### config.mk
export PLATFORM = ihp-sg13g2
export DESIGN_NAME = uart_rx_cfg_flat
export DESIGN_NICKNAME = d
export VERILOG_FILES = /design/src/rtl/uart_pkg.sv /design/src/rtl/uart_rx_cfg_if.sv /design/src/rtl/uart_rx_cfg_sampler.sv /design/src/rtl/uart_rx_cfg.sv /design/src/flat_wrapper.sv
export SDC_FILE = /design/constraint.sdc
export NUM_CORES = 1
export LEC_CHECK = 0
export ABC_AREA = 1
export BUFFER_PORTS_ARGS = -buffer_cell sg13g2_buf_4
export CELL_PAD_IN_SITES_DETAIL_PLACEMENT = 1
export CELL_PAD_IN_SITES_GLOBAL_PLACEMENT = 2
export CORE_MARGIN = 20
export CORE_UTILIZATION = 35
export DETAILED_ROUTE_END_ITERATION = 16
export PLACE_DENSITY_LB_ADDON = 0.1
export SYNTH_ARGS = -nofsm -noshare
export SYNTH_HDL_FRONTEND = slang
export SYNTH_SLANG_ARGS = --single-unit
### constraint.sdc
create_clock -name s_clk -period 1.3 [get_ports s_clk]
set_input_delay 0.26 -clock s_clk [delete_from_list [all_inputs] [get_ports s_clk]]
set_output_delay 0.26 -clock s_clk [all_outputs]
set_load 0.02 [all_outputs]
### src/rtl/uart_pkg.sv
`default_nettype none
// ============================================================================
//  Module   : uart_pkg
//  Purpose  : Shared types, parity-mode constants and vote helper for uart_rx_cfg
//  Revision : 1.0  initial release
// ============================================================================
package uart_pkg;

    typedef enum logic [2:0] {
        S_IDLE   = 3'd0,
        S_START  = 3'd1,
        S_DATA   = 3'd2,
        S_PARITY = 3'd3,
        S_STOP   = 3'd4
    } rx_state_t;

    localparam int c_PAR_NONE = 0;
    localparam int c_PAR_ODD  = 1;
    localparam int c_PAR_EVEN = 2;

    function automatic logic maj3(input logic a, input logic b, input logic c);
        return (a & b) | (a & c) | (b & c);
    endfunction

endpackage
`default_nettype wire

### src/rtl/uart_rx_cfg_if.sv
`default_nettype none
// ============================================================================
//  Module   : uart_rx_cfg_if
//  Purpose  : Valid/ready frame output bundle of the UART receiver
//  Revision : 1.0  initial release
// ============================================================================
interface uart_rx_cfg_if #(
    parameter int DATA_BITS = 8
);
    logic [DATA_BITS-1:0] m_data;
    logic                 m_valid;
    logic                 m_ready;
    logic                 m_perr;
    logic                 m_ferr;

    modport master (output m_data, output m_valid, output m_perr, output m_ferr,
                    input  m_ready);
    modport slave  (input  m_data, input  m_valid, input  m_perr, input  m_ferr,
                    output m_ready);
endinterface
`default_nettype wire

### src/rtl/uart_rx_cfg_sampler.sv
`default_nettype none
// ============================================================================
//  Module   : uart_rx_sampler
//  Purpose  : Line synchronizer, start-edge detect and 3-sample majority vote
//  Revision : 1.0  initial release
// ============================================================================
module uart_rx_sampler
    import uart_pkg::*;
#(
    parameter int               CNT_W = 16,
    parameter logic [CNT_W-1:0] MID   = 8
) (
    input  wire logic             clk,
    input  wire logic             rst,
    input  wire logic             i_rx,
    input  wire logic [CNT_W-1:0] i_cnt,
    output logic                  o_fall,
    output logic                  o_bit
);

    localparam logic [CNT_W-1:0] c_MID_M1 = MID - 1'b1;

    logic r_meta_q, r_sync_q, r_prev_q, r_smp0_q, r_smp1_q;
    logic w_smp0_d, w_smp1_d;

    always_comb begin
        w_smp0_d = r_smp0_q;
        w_smp1_d = r_smp1_q;
        if (i_cnt == c_MID_M1) w_smp0_d = r_sync_q;
        if (i_cnt == MID)      w_smp1_d = r_sync_q;
    end

    // Everything resets to the idle-line level so release never looks like a start.
    always_ff @(posedge clk) begin
        if (rst) begin
            r_meta_q <= 1'b1;
            r_sync_q <= 1'b1;
            r_prev_q <= 1'b1;
            r_smp0_q <= 1'b1;
            r_smp1_q <= 1'b1;
        end else begin
            r_meta_q <= i_rx;
            r_sync_q <= r_meta_q;
            r_prev_q <= r_sync_q;
            r_smp0_q <= w_smp0_d;
            r_smp1_q <= w_smp1_d;
        end
    end

    // The third vote sample is the live synchronizer output at MID+1.
    assign o_fall = r_prev_q & ~r_sync_q;
    assign o_bit  = maj3(r_smp0_q, r_smp1_q, r_sync_q);

endmodule
`default_nettype wire

### src/rtl/uart_rx_cfg.sv
`default_nettype none
// ============================================================================
//  Module   : uart_rx_cfg
//  Purpose  : Configurable UART receiver with parity/framing flags and a
//             single-entry valid/ready holding register
//  Revision : 1.0  initial release
// ============================================================================
module uart_rx_cfg
    import uart_pkg::*;
#(
    parameter int BAUD_DIV  = 5208,
    parameter int DATA_BITS = 8,
    parameter int PARITY    = 0,
    parameter int STOP_BITS = 1
) (
    input  wire logic        s_clk,
    input  wire logic        s_rst,
    input  wire logic        uart_rx,
    output logic             overrun,
    uart_rx_cfg_if.master    m_if
);

    localparam logic [15:0] c_LAST      = 16'(BAUD_DIV - 1);
    localparam logic [15:0] c_MID       = 16'(BAUD_DIV / 2);
    localparam logic [15:0] c_DECIDE    = c_MID + 16'd1;
    localparam logic [3:0]  c_DATA_LAST = 4'(DATA_BITS - 1);
    localparam logic [3:0]  c_STOP_LAST = 4'(STOP_BITS - 1);

    rx_state_t            r_state_q, w_state_d;
    logic [15:0]          r_cnt_q,   w_cnt_d;
    logic [3:0]           r_bit_q,   w_bit_d;
    logic [DATA_BITS-1:0] r_shift_q, w_shift_d;
    logic                 r_par_q,   w_par_d;
    logic                 r_perr_q,  w_perr_d;
    logic                 r_ferr_q,  w_ferr_d;
    logic [DATA_BITS-1:0] r_data_q,  w_data_d;
    logic                 r_valid_q, w_valid_d;
    logic                 r_hperr_q, w_hperr_d;
    logic                 r_hferr_q, w_hferr_d;
    logic                 r_ovr_q,   w_ovr_d;

    logic w_fall, w_vote, w_wrap, w_decide, w_frame_done, w_par_exp;

    uart_rx_sampler #(
        .CNT_W (16),
        .MID   (c_MID)
    ) u_sampler (
        .clk    (s_clk),
        .rst    (s_rst),
        .i_rx   (uart_rx),
        .i_cnt  (r_cnt_q),
        .o_fall (w_fall),
        .o_bit  (w_vote)
    );

    assign w_wrap       = (r_cnt_q == c_LAST);
    assign w_decide     = (r_cnt_q == c_DECIDE);
    assign w_frame_done = (r_state_q == S_STOP) && w_decide && (r_bit_q == c_STOP_LAST);
    assign w_par_exp    = (PARITY == c_PAR_ODD) ? ~r_par_q : r_par_q;

    // State register
    always_ff @(posedge s_clk) begin
        if (s_rst) r_state_q <= S_IDLE;
        else       r_state_q <= w_state_d;
    end

    // Next-state logic
    always_comb begin
        w_state_d = r_state_q;
        case (r_state_q)
            S_IDLE:   if (w_fall) w_state_d = S_START;
            S_START: begin
                if (w_decide && w_vote) w_state_d = S_IDLE;
                else if (w_wrap)        w_state_d = S_DATA;
            end
            S_DATA: begin
                if (w_wrap && (r_bit_q == c_DATA_LAST))
                    w_state_d = (PARITY != c_PAR_NONE) ? S_PARITY : S_STOP;
            end
            S_PARITY: if (w_wrap) w_state_d = S_STOP;
            // Leave on the last stop decision so a following start bit is not missed.
            S_STOP:   if (w_frame_done) w_state_d = S_IDLE;
            default:  w_state_d = S_IDLE;
        endcase
    end

    // Counters, frame accumulation and holding register
    always_comb begin
        w_cnt_d   = r_cnt_q;
        w_bit_d   = r_bit_q;
        w_shift_d = r_shift_q;
        w_par_d   = r_par_q;
        w_perr_d  = r_perr_q;
        w_ferr_d  = r_ferr_q;
        w_data_d  = r_data_q;
        w_valid_d = r_valid_q;
        w_hperr_d = r_hperr_q;
        w_hferr_d = r_hferr_q;
        w_ovr_d   = 1'b0;

        if (r_state_q == S_IDLE)       w_cnt_d = w_fall ? 16'd1 : 16'd0;
        else if (w_state_d == S_IDLE)  w_cnt_d = 16'd0;
        else                           w_cnt_d = w_wrap ? 16'd0 : r_cnt_q + 16'd1;

        case (r_state_q)
            S_IDLE: begin
                w_bit_d = 4'd0;
                if (w_fall) begin
                    w_par_d  = 1'b0;
                    w_perr_d = 1'b0;
                    w_ferr_d = 1'b0;
                end
            end
            S_DATA: begin
                if (w_decide) begin
                    w_shift_d = {w_vote, r_shift_q[DATA_BITS-1:1]};
                    w_par_d   = r_par_q ^ w_vote;
                end
                if (w_wrap) w_bit_d = (r_bit_q == c_DATA_LAST) ? 4'd0 : r_bit_q + 4'd1;
            end
            S_PARITY: if (w_decide) w_perr_d = (w_vote != w_par_exp);
            S_STOP: begin
                if (w_decide && !w_vote) w_ferr_d = 1'b1;
                if (w_wrap)              w_bit_d  = r_bit_q + 4'd1;
                if (w_frame_done)        w_bit_d  = 4'd0;
            end
            default: ;
        endcase

        if (r_valid_q && m_if.m_ready) w_valid_d = 1'b0;

        // A completing frame takes the slot if it is empty or being handed off now.
        if (w_frame_done) begin
            if (!r_valid_q || m_if.m_ready) begin
                w_data_d  = r_shift_q;
                w_hperr_d = r_perr_q;
                w_hferr_d = r_ferr_q | ~w_vote;
                w_valid_d = 1'b1;
            end else begin
                w_ovr_d = 1'b1;
            end
        end
    end

    always_ff @(posedge s_clk) begin
        if (s_rst) begin
            r_cnt_q   <= 16'd0;
            r_bit_q   <= 4'd0;
            r_shift_q <= '0;
            r_par_q   <= 1'b0;
            r_perr_q  <= 1'b0;
            r_ferr_q  <= 1'b0;
            r_data_q  <= '0;
            r_valid_q <= 1'b0;
            r_hperr_q <= 1'b0;
            r_hferr_q <= 1'b0;
            r_ovr_q   <= 1'b0;
        end else begin
            r_cnt_q   <= w_cnt_d;
            r_bit_q   <= w_bit_d;
            r_shift_q <= w_shift_d;
            r_par_q   <= w_par_d;
            r_perr_q  <= w_perr_d;
            r_ferr_q  <= w_ferr_d;
            r_data_q  <= w_data_d;
            r_valid_q <= w_valid_d;
            r_hperr_q <= w_hperr_d;
            r_hferr_q <= w_hferr_d;
            r_ovr_q   <= w_ovr_d;
        end
    end

    assign m_if.m_data  = r_data_q;
    assign m_if.m_valid = r_valid_q;
    assign m_if.m_perr  = r_hperr_q;
    assign m_if.m_ferr  = r_hferr_q;
    assign overrun      = r_ovr_q;

endmodule
`default_nettype wire

### src/flat_wrapper.sv
// flat-port wrapper written by rule: the top's interface ports become plain ports
module uart_rx_cfg_flat import uart_pkg::*;
#(
    parameter int BAUD_DIV  = 5208,
    parameter int DATA_BITS = 8,
    parameter int PARITY    = 0,
    parameter int STOP_BITS = 1
)
  (s_clk, s_rst, uart_rx, overrun, m_if_m_data, m_if_m_valid, m_if_m_perr, m_if_m_ferr, m_if_m_ready);
  uart_rx_cfg_if #(.DATA_BITS(DATA_BITS)) m_if_i ();
  input  wire logic s_clk;
  input  wire logic s_rst;
  input  wire logic uart_rx;
  output logic overrun;
  output wire logic [$bits(m_if_i.m_data)-1:0] m_if_m_data;
  output wire logic [$bits(m_if_i.m_valid)-1:0] m_if_m_valid;
  output wire logic [$bits(m_if_i.m_perr)-1:0] m_if_m_perr;
  output wire logic [$bits(m_if_i.m_ferr)-1:0] m_if_m_ferr;
  input wire logic [$bits(m_if_i.m_ready)-1:0] m_if_m_ready;
  assign m_if_m_data = m_if_i.m_data;
  assign m_if_m_valid = m_if_i.m_valid;
  assign m_if_m_perr = m_if_i.m_perr;
  assign m_if_m_ferr = m_if_i.m_ferr;
  assign m_if_i.m_ready = m_if_m_ready;
  uart_rx_cfg #(.BAUD_DIV(BAUD_DIV), .DATA_BITS(DATA_BITS), .PARITY(PARITY), .STOP_BITS(STOP_BITS)) u_core (.s_clk(s_clk), .s_rst(s_rst), .uart_rx(uart_rx), .overrun(overrun), .m_if(m_if_i));
endmodule
==> results of run 1 <==
[worst max-delay path: stages (launching register included)]
cell,delay [ns]
dfrbpq_2,0.20
buf_2,0.07
nor2_2,0.04
nand3_1,0.12
nor2_2,0.10
nand3_1,0.16
nand2_2,0.08
nand2_1,0.09
nor2_2,0.08
nand2_2,0.07
nand3_1,0.05
buf_4,0.12
buf_16,0.08
buf_1,0.07
nor3_2,0.03
[cell usage after synthesis (2+ instances only)]
master / instances
nor3_1: 20
buf_1: 5
dfrbpq_1: 51
o21ai_1: 24
nand3b_1: 2
nand2_1: 31
nor3_2: 5
nor2_1: 42
inv_1: 52
nand4_1: 5
nand3_1: 12
nand2b_1: 5
a22oi_1: 2
nor2b_1: 5
nand2_2: 4
a21oi_1: 31
[routing by layer]
metal | vias to the layer above | track usage [%] | share of wire, %
Metal2 | 1094 | 15.74 | 60
Metal3 | 20 | 8.056 | 38
Metal5 | - | 0 | 0
Metal4 | 0 | 0 | 1.4
Metal1 | 1395 | - | -
[area by class of cell]
type | count | area [sq um]
clock buffer | 9 | 130.6
clock inverter | 5 | 27.22
fill | 895 | 5679
inverter | 52 | 301.2
multi-input combinational | 194 | 1920
sequential | 51 | 2522
tie | 51 | 370.1
timing repair buffer | 153 | 1520
[power by group through the flow]
stage | clock network [W] | registers [W] | logic (W)
global placement | 0 | 0.00214 | 0.0000795
detailed placement | 0 | 0.00214 | 0.0000803
floorplan | 0 | 0.00214 | 0.0000509
finish | 0.000631 | 0.00211 | 0.0000989
global route | 0.000714 | 0.00211 | 0.000113
CTS | 0.000667 | 0.00211 | 0.0000839
[metrics by stage]
step	cells	setup TNS [ns]	cell area, sq um	hold WS, ns
after CTS	499	-1.354	6305	0.1582
after detailed placement	458	-2.747	5815	0.2576
after global routing	515	-8.305	6791	0.1537
after global placement	458	-1.888	5815	0.2559
after floorplan	354	0	4928	0.2526
final	515	-3.776	6791	0.1766
[state kept, by name, summed over array words and instances, names as in the netlist]
signal	count
u_core.m_if.m_ferr	1
u_core.r_ferr_q	1
u_core.r_bit_q	4
u_core.u_sampler.r_smp1_q	1
u_core.overrun	1
u_core.r_cnt_q	16
u_core.u_sampler.r_meta_q	1
u_core.r_par_q	1
u_core.r_shift_q	8
u_core.m_if.m_valid	1
u_core.m_if.m_perr	1
u_core.r_state_q	3
u_core.u_sampler.r_prev_q	1
u_core.r_perr_q	1
u_core.u_sampler.r_sync_q	1
u_core.m_if.m_data	8
u_core.u_sampler.r_smp0_q	1
[cells by family after synthesis]
logic type	share of synthesized area, %
simple gates	25.28
buf+inv	7.512
compound gates	11.68
flops	54.73
xor+xnor	0.6359
other cells	0.1590
[worst min-delay path by stage]
stage	startpoint	to	slack, ns	cells past startpoint
2_1_floorplan	u_core.u_sampler.r_meta_q	u_core.u_sampler.r_sync_q	0.25	1
3_3_place_gp	u_core.u_sampler.r_meta_q	u_core.u_sampler.r_sync_q	0.26	1
3_5_place_dp	u_core.u_sampler.r_meta_q	u_core.u_sampler.r_sync_q	0.26	1
4_1_cts	uart_rx	u_core.u_sampler.r_meta_q	0.16	2
5_1_grt	uart_rx	u_core.u_sampler.r_meta_q	0.15	2
6_report	uart_rx	u_core.u_sampler.r_meta_q	0.18	2
[what timing repair did]
item,4_1_cts,5_1_grt
setup buffers,29,27
pin swaps,16,23
endpoints found under the setup margin,31,43
resized for setup,42,56
gates cloned,0,0
==> metrics.md, run 1 <==
| Metric | Value |
|---|---|
| Initial DRC Count | 105 |
| Net switching power | 0.0004284 W |
| P_leak | 335.5 nW |
| Final hold violation count | 0 |
| Routed via count | 2,509 |
| Worst Setup EP | u_core.r_cnt_q[6] |
| Worst Skew | 0.008103 ns |
| Crit Reg-Reg Endpoint | u_core.r_cnt_q[6] |
| Worst-path clk slew | 0.06 ns |
| Clock latency on the worst-skew pair | 0.24 ns |
| Type of origin of the critical path | register |
| GP Congestion | 0.4699 |
| Wire per inst | 19.41 um |
| Worst setup EP type | register |
| Final setup fails | 31 |
| CP Max Fanout | 7 |
| FMAX | 0.6767 GHz |
| Metal2 WL | 6.022 mm |
| TritonCTS clock tree | built |
| Synth top area share | 54.73% |
| Post-layout util | 54.46% |
| Root cell of the clock tree | buf_4 |
| Final WS setup | -0.1778 ns |
| CTS Sinks | 51 |
| Clk pwr share | 22.2% |
| H-tree levels | 3 |
| Post-Place Worst Slack | -0.2161 ns |
| Post-Syn Instances | 304 |
| Peak VDD IR | 4.309 mV |
| # port buffers | 15 |
| Die X | 154.2 um |
| WL Metal3 | 3.831 mm |
| DRT Pass-1 Iters | 4 |
| Routed Metal4 length | 141 um |
| Ant diodes | 0 |
| Worst EP arrival | 1.60 ns |
| Slew @ Worst Pin | 0.2631 ns |
| Status | complete, but fails checks |
| Synthesis Warnings | 1 |
| Switching share of power | 15.08% |
| Max-cap violation count | 0 |
| Sequential share of power | 74.3% |
| Most common cell after layout, fill and taps aside | buf_1 |
| I/O Pins | 16 |
| Hold buffers post-CTS | 0 |
| Tcrit/Tclk final | 113.7% |
| CP Launch Point | u_core.r_cnt_q[7] |
| FF+latch count, synth | 51 |
| Mapped Area | 4565 sq um |
| Vias in the first global route | 2,653 |
| Largest net degree at the start of global routing | 9 |
| Synth unique cells | 24 |
| Internal power | 0.002413 W |
| CTS max path bufs | 2 |
| Max-fanout violation count | 0 |
| Die Area | 23,780 sq um |
| CTS Buf Count | 9 |
| Row count | 29 |
| Hold Path Class | input pin to register |
| Fin nets | 516 |
| R2R cell count | 14 |
| Worst reg2reg setup slack | -0.18 ns |
| Sequential area share after synthesis | 54.73% |
| Most frequent cells in the layout | buf_1 (106), inv_1 (51), tiehi (51) |
| Grt total ovfl | 0 |
| Vias per cell | 4.872 |
| # DRC | 0 |
| Final Max Tran Viols | 0 |
| Share of cells above drive strength 1 | 24.66% |
| WP data required | 1.43 ns |
| RSZ-0062 raised after global routing | true |
| Antenna-violating nets left | 0 |
| Detailed placement HPWL | 7.132 mm |
| Final worst path period need | 1.478 ns |
| Failing checks | negative setup slack |
| Area delta synth->final | 48.77% |
| R2R Path Start | u_core.r_cnt_q[7] |
| Die height | 154.2 um |
| N_taps | 0 |
| Ranking of synthesized cells by area | dfrbpq_1 (55%), nor2_1 (6.7%), inv_1 (6.2%) |
| Combinational share of power | 3.5% |
| Pwr Density | 418.5 nW/um^2 |
| Core Footprint | 12,470 sq um |
| First-pass GRT wire length | 15.54 mm |
| Initial Utilization | 36.61% |
| Slew HR | 89.51% |
| Initial antenna violation count | 0 |
| Area leader, netlist | dfrbpq_1 |
| Total length of routed wires | 9.995 mm |
| Class of the most critical setup path | register to register |
| Total GRT Usage | 5.713% |
| Most used DFF post-synth | dfrbpq_1 |
| Mapped Avg Cell Area | 15.02 sq um |
| Power Total | 0.002842 W |
(Power assumes the default switching activity.)
==> inputs of run 2 (changes only) <==
--- a/config.mk
+++ b/config.mk
@@ -12,7 +12,7 @@
 export CORE_MARGIN = 20
 export CORE_UTILIZATION = 35
 export DETAILED_ROUTE_END_ITERATION = 16
-export PLACE_DENSITY_LB_ADDON = 0.1
+export PLACE_DENSITY = 0.73
 export SYNTH_ARGS = -nofsm -noshare
 export SYNTH_HDL_FRONTEND = slang
 export SYNTH_SLANG_ARGS = --single-unit
==> run 2 against run 1 <==
  * The run still ends with negative setup slack unresolved
  * Critical path type unchanged
  * Critical endpoint is now u_core.overrun
  * Core utilization decreased by 3.7 points
  * Cell count decreased by 4.3%
  * Largest cell class unchanged
  * Clock power is essentially flat
==> metrics.md, run 2 (synthesis results as in run 1) <==
| Metric | Value |
|---|---|
| RSZ-0062 raised after global routing | true |
| Hold Path End | u_core.r_state_q[0] |
| H-tree levels | 3 |
| I/O Pins | 16 |
| Critical path's most frequent cell | buf_1 |
| Hold Path Stages | 2 |
| Core Footprint | 12,470 sq um |
| Routed Metal4 length | 41 um |
| Post-layout util | 50.79% |
| Worst reg2reg setup slack | -0.15 ns |
| Hold Path Class | input pin to register |
| Metal2 WL | 5.517 mm |
| Crit Reg-Reg Endpoint | u_core.overrun |
| Final hold violation count | 0 |
| Worst EP arrival | 1.55 ns |
| Largest net degree at the start of global routing | 9 |
| Root cell of the clock tree | buf_4 |
| Die Area | 23,780 sq um |
| Worst setup EP type | register |
| Initial antenna violation count | 0 |
| Slew HR | 89.53% |
| Type of origin of the critical path | register |
| Vias in the first global route | 2,530 |
| Grt total ovfl | 0 |
| Final worst path period need | 1.447 ns |
| Hold buffers post-CTS | 0 |
| Ant diodes | 0 |
| Slowest Stage Delay on Critical Path | 0.20 ns |
| Most frequent cells in the layout | buf_1 (102), inv_1 (55), tiehi (51) |
| Hold_sp | s_rst |
| R2R cell count | 12 |
| Vias per cell | 4.779 |
| Total length of routed wires | 9.134 mm |
| Worst-path clk slew | 0.06 ns |
| Status | complete, but fails checks |
| Pwr Density | 445.9 nW/um^2 |
| TritonCTS clock tree | built |
| FMAX | 0.6912 GHz |
| Critical-path cell list | nor2_2 > nand2_2 > buf_1 > buf_1 > buf_1 > buf_1 > buf_1 > buf_1 > nor2_1 > nand3_1 > or4_1 > nor3_1 |
| Buf/Inv on CP | 6 |
| CTS max path bufs | 2 |
| DRT Pass-1 Iters | 4 |
| Antenna-violating nets left | 0 |
| Share of cells above drive strength 1 | 16.43% |
| GP Congestion | 0.4712 |
| Class of the most critical setup path | register to register |
| Max-cap violation count | 0 |
| Final Cell Area | 6334 sq um |
| Clock latency on the worst-skew pair | 0.24 ns |
| Slew @ Worst Pin | 0.2624 ns |
| Die X | 154.2 um |
| Total GRT Usage | 5.327% |
| Area delta synth->final | 38.75% |
| Initial DRC Count | 81 |
| Max layer used | Metal4 |
| Row count | 29 |
| Detailed placement HPWL | 6.744 mm |
| CTS Sinks | 51 |
| Final WS setup | -0.1467 ns |
| # DRC | 0 |
| WP data required | 1.40 ns |
| # port buffers | 15 |
| CTS Buf Count | 9 |
| Critical-path top delay cell | dfrbpq_1 |
| Max-fanout violation count | 0 |
| Largest register FFs | 16 |
| Final setup fails | 36 |
| Post-Place Worst Slack | -0.1383 ns |
| N_taps | 0 |
| Top reg by flops | u_core.r_cnt_q |
| Routed via count | 2,356 |
| P_leak | 360.0 nW |
| Placed cell areas | 5759 sq um |
| First-pass GRT wire length | 14.69 mm |
| WL Metal3 | 3.575 mm |
| Power Total | 0.002824 W |
| Peak VDD IR | 9.255 mV |
| CP Max Fanout | 2 |
| Initial Utilization | 36.61% |
| Wire per inst | 18.53 um |
| Die height | 154.2 um |
| Failing checks | negative setup slack |
| Tcrit/Tclk final | 111.3% |
| R2R Path Start | u_core.r_cnt_q[15] |
| Most common cell after layout, fill and taps aside | buf_1 |
| Delay-heaviest family, CP | simple AND/OR/NAND/NOR gates |
| Fin nets | 494 |
| Final Max Tran Viols | 0 |
| Worst Skew | 0.008365 ns |
[run 2: repair_timing]
action,4_1_cts,5_1_grt
resized for setup,21,21
pin swaps,8,6
endpoints found under the setup margin,21,44
setup buffers,26,4
[run 2: worst max path at each step]
| stage | start | to | slack, ns | cells after the start |
|---|---|---|---|---|
| final | u_core.r_cnt_q[15] | u_core.overrun | -0.15 | 12 |
| after floorplan | u_core.r_cnt_q[3] | u_core.r_cnt_q[15] | 0.03 | 9 |
| after detailed placement | u_core.r_cnt_q[9] | u_core.r_cnt_q[7] | -0.14 | 11 |
| after CTS | u_core.r_cnt_q[11] | u_core.r_cnt_q[14] | -0.07 | 13 |
| after global routing | u_core.r_cnt_q[15] | u_core.u_sampler.r_smp0_q | -0.28 | 11 |
| after global placement | u_core.r_cnt_q[9] | u_core.r_cnt_q[5] | -0.15 | 11 |
[run 2: per-stage QoR]
step           instances  setup TNS [ns]  hold WS (ns)
2_1_floorplan        354               0        0.2526
3_3_place_gp         450          -1.753        0.2547
3_5_place_dp         450          -1.763        0.2562
4_1_cts              489         -0.8038        0.1734
5_1_grt              493          -7.578        0.1630
6_report             493          -2.426        0.1850
[run 2: cell type report]
cell class	count	area (sq um)
inverters	52	286.7
tie cells	51	370.1
fillers	924	6136
repair buffers	131	1167
clock buffers	9	130.6
flip-flops and latches	51	2509
clock inverters	5	27.22
multi-input cells	194	1843
[run 2: where the power goes]
part | switching, W | internal (W) | total (W)
clock | 0.000363 | 0.000267 | 0.000630
combinational | 0.0000555 | 0.0000278 | 0.0000833
sequential | 0.00000390 | 0.00211 | 0.00211
total | 0.000422 | 0.00240 | 0.00282
[run 2: per-layer routing]
layer | global-route usage [%] | up-vias
Metal1 | - | 1353
Metal2 | 14.00 | 991
Metal3 | 8.027 | 12
Metal4 | 0 | 0
Metal5 | 0 | -
==> inputs of run 3 (changes only) <==
--- a/config.mk
+++ b/config.mk
@@ -12,7 +12,10 @@
 export CORE_MARGIN = 20
 export CORE_UTILIZATION = 35
 export DETAILED_ROUTE_END_ITERATION = 16
+export GPL_TIMING_DRIVEN = 0
 export PLACE_DENSITY = 0.73
+export REMOVE_ABC_BUFFERS = 1
+export SETUP_SLACK_MARGIN = 0.3
 export SYNTH_ARGS = -nofsm -noshare
 export SYNTH_HDL_FRONTEND = slang
 export SYNTH_SLANG_ARGS = --single-unit
==> run 3 against run 2 <==
  * The flow still finishes with violations (negative setup slack)
  * Die area stayed put
  * Final area increased by 2.9%
  * Combinational power up 12%
  * Largest cell class unchanged
  * Power is 0.48% higher
  * Non-clock buffer count fell by 23
  * Core utilization is 1.5 points higher
  * First-iteration DRC count up 20%
  * Register-to-register slack about the same
  * Sequential power hardly changed
  * Critical endpoint is now u_core.r_cnt_q[9]
  * Critical path type unchanged
  * Setup slack worse by 0.014 ns
  * Routed wire length down 0.12%
==> metrics.md, run 3 (synthesis results as in run 1) <==
| Metric | Value |
|---|---|
| Filler instances | 877 |
| Ant diodes | 0 |
| TritonCTS clock tree | built |
| Critical-path top delay cell | dfrbpq_2 |
| Core Footprint | 12,470 sq um |
| I/O Pins | 16 |
| CP Max Fanout | 8 |
| Peak VDD IR | 5.780 mV |
| Final hold violation count | 0 |
| Slowest Stage Delay on Critical Path | 0.20 ns |
| Max-fanout violation count | 0 |
| Antenna-violating nets left | 0 |
| Hold Path Stages | 2 |
| Area delta synth->final | 42.77% |
| Slew @ Worst Pin | 0.2635 ns |
| Worst Skew | 0.007323 ns |
| Hold Path End | u_core.u_sampler.r_meta_q |
| WL Metal3 | 3.608 mm |
| # port buffers | 15 |
| Final Max Tran Viols | 0 |
| P_leak | 359.0 nW |
| Row count | 29 |
| First-pass GRT wire length | 14.45 mm |
| RSZ-0062 raised after global routing | true |
| Die height | 154.2 um |
| Max-cap violation count | 0 |
| Hold_sp | uart_rx |
| R2R Path Start | u_core.r_cnt_q[15] |
| Metal2 WL | 5.383 mm |
| Worst reg2reg setup slack | -0.16 ns |
| WP data required | 1.43 ns |
| N_taps | 0 |
| Routed via count | 2,332 |
| Worst-path clk slew | 0.05 ns |
| Die X | 154.2 um |
| Status | complete, but fails checks |
| H-tree levels | 3 |
| Fin nets | 471 |
| Vias in the first global route | 2,415 |
| Share of cells above drive strength 1 | 27.23% |
| CTS Sinks | 51 |
| Combinational share of power | 3.3% |
| Type of origin of the critical path | register |
| Wire per inst | 19.41 um |
| Sequential cell area | 2526 sq um |
| Worst setup EP type | register |
| Power Total | 0.002838 W |
| Worst EP arrival | 1.59 ns |
| Clock latency on the worst-skew pair | 0.24 ns |
| Total GRT Usage | 5.302% |
| Critical-path cell list | nor2_2 > nand2_2 > nor3_2 > buf_2 > nand3_1 > buf_1 > nand3_1 > nand2_1 > nor2_2 > nand2_2 > nand3_1 > buf_4 > buf_16 > nor3_2 |
| Final worst path period need | 1.461 ns |
| Detailed placement HPWL | 5.923 mm |
| Internal power | 0.002408 W |
| Hold buffers post-CTS | 0 |
| Slew HR | 89.49% |
| Pwr Density | 435.4 nW/um^2 |
| Area of the multi-input gates | 1954 sq um |
| Critical path's most frequent cell | nand3_1 |
| Setup TNS Final | -3.537 ns |
| CTS Buf Count | 9 |
| Initial Utilization | 36.61% |
| CTS max path bufs | 2 |
| Clk pwr share | 22.2% |
| Class of the most critical setup path | register to register |
| Delay-heaviest family, CP | simple AND/OR/NAND/NOR gates |
| Most common cell after layout, fill and taps aside | buf_1 |
| Initial antenna violation count | 0 |
| FMAX | 0.6847 GHz |
| Tcrit/Tclk final | 112.3% |
| # DRC | 0 |
| Final WS setup | -0.1605 ns |
| Root cell of the clock tree | buf_4 |
| Final setup fails | 32 |
| Crit Reg-Reg Endpoint | u_core.r_cnt_q[9] |
| Failing checks | negative setup slack |
| DRT Pass-1 Iters | 4 |
| Sequential share of power | 74.4% |
| Switching share of power | 15.14% |
| Largest net degree at the start of global routing | 9 |
| Hold Path Class | input pin to register |
| Vias per cell | 4.962 |
| Initial DRC Count | 97 |
| GP Congestion | 0.4642 |
| Grt total ovfl | 0 |
| R2R cell count | 14 |
| Largest register FFs | 16 |
| Routed Metal4 length | 131 um |
| Most frequent cells in the layout | buf_1 (71), tiehi (51), inv_1 (50) |
| Die Area | 23,780 sq um |
| Top reg by flops | u_core.r_cnt_q |
| Total length of routed wires | 9.123 mm |
| Net switching power | 0.0004297 W |
| Buf/Inv on CP | 4 |
run 3: cell types whose count changed in the layout (fill, tap and decap cells not counted), sizes merged:
cell,delta
buf,-23
run 3: power groups by stage:
| stage | sequential (W) | clock [W] | combinational [W] |
|---|---|---|---|
| after floorplan | 0.00214 | 0 | 0.0000474 |
| after global placement | 0.00214 | 0 | 0.0000672 |
| after detailed placement | 0.00214 | 0 | 0.0000715 |
| after CTS | 0.00211 | 0.000667 | 0.0000854 |
| after global routing | 0.00211 | 0.000725 | 0.000107 |
| final | 0.00211 | 0.000631 | 0.0000937 |
run 3: layout make-up:
type / count / area share (%)
sequential: 51 / 38.75
clock buffer: 9 / 2.004
inverter: 52 / 4.761
clock inverter: 5 / 0.4176
tie: 51 / 5.679
timing repair buffer: 108 / 18.40
multi-input combinational: 194 / 29.98
run 3: per-stage QoR:
step           cells  area (sq um)  hold WS [ns]  util (%)  setup slack [ns]
2_1_floorplan    348          4868        0.2526         -          -0.04058
3_3_place_gp     363          5086        0.2554     40.78           -0.5273
3_5_place_dp     376          5180        0.2601     41.54           -0.3350
4_1_cts          450          6267        0.1684     50.25           -0.1250
5_1_grt          470          6517        0.1480     52.26           -0.2732
6_report         470          6517        0.1816     52.26           -0.1605
run 3: how the worst max path moves through the flow:
| stage | end | slack [ns] | start | cells past startpoint |
|---|---|---|---|---|
| after floorplan | u_core.r_cnt_q[10] | -0.04 | u_core.r_cnt_q[0] | 10 |
| final | u_core.r_cnt_q[9] | -0.16 | u_core.r_cnt_q[15] | 14 |
| after global routing | u_core.m_if.m_valid | -0.27 | u_core.r_cnt_q[9] | 15 |
| after detailed placement | u_core.r_shift_q[6] | -0.33 | u_core.r_cnt_q[14] | 10 |
| after CTS | u_core.r_cnt_q[11] | -0.12 | u_core.r_cnt_q[9] | 14 |
| after global placement | u_core.r_cnt_q[2] | -0.53 | u_core.r_cnt_q[0] | 10 |
run 3: per-layer routing:
layer	up-vias	part of all wire, %	global-route usage [%]
Metal5	-	0	0
Metal4	0	1.4	0
Metal3	17	40	7.894
Metal2	1012	59	14.06
Metal1	1303	-	-
run 3: what timing repair did:
action | 4_1_cts | 5_1_grt
setup endpoints to repair | 47 | 49
resized for setup | 88 | 27
setup buffers | 60 | 20
pin swaps | 20 | 21
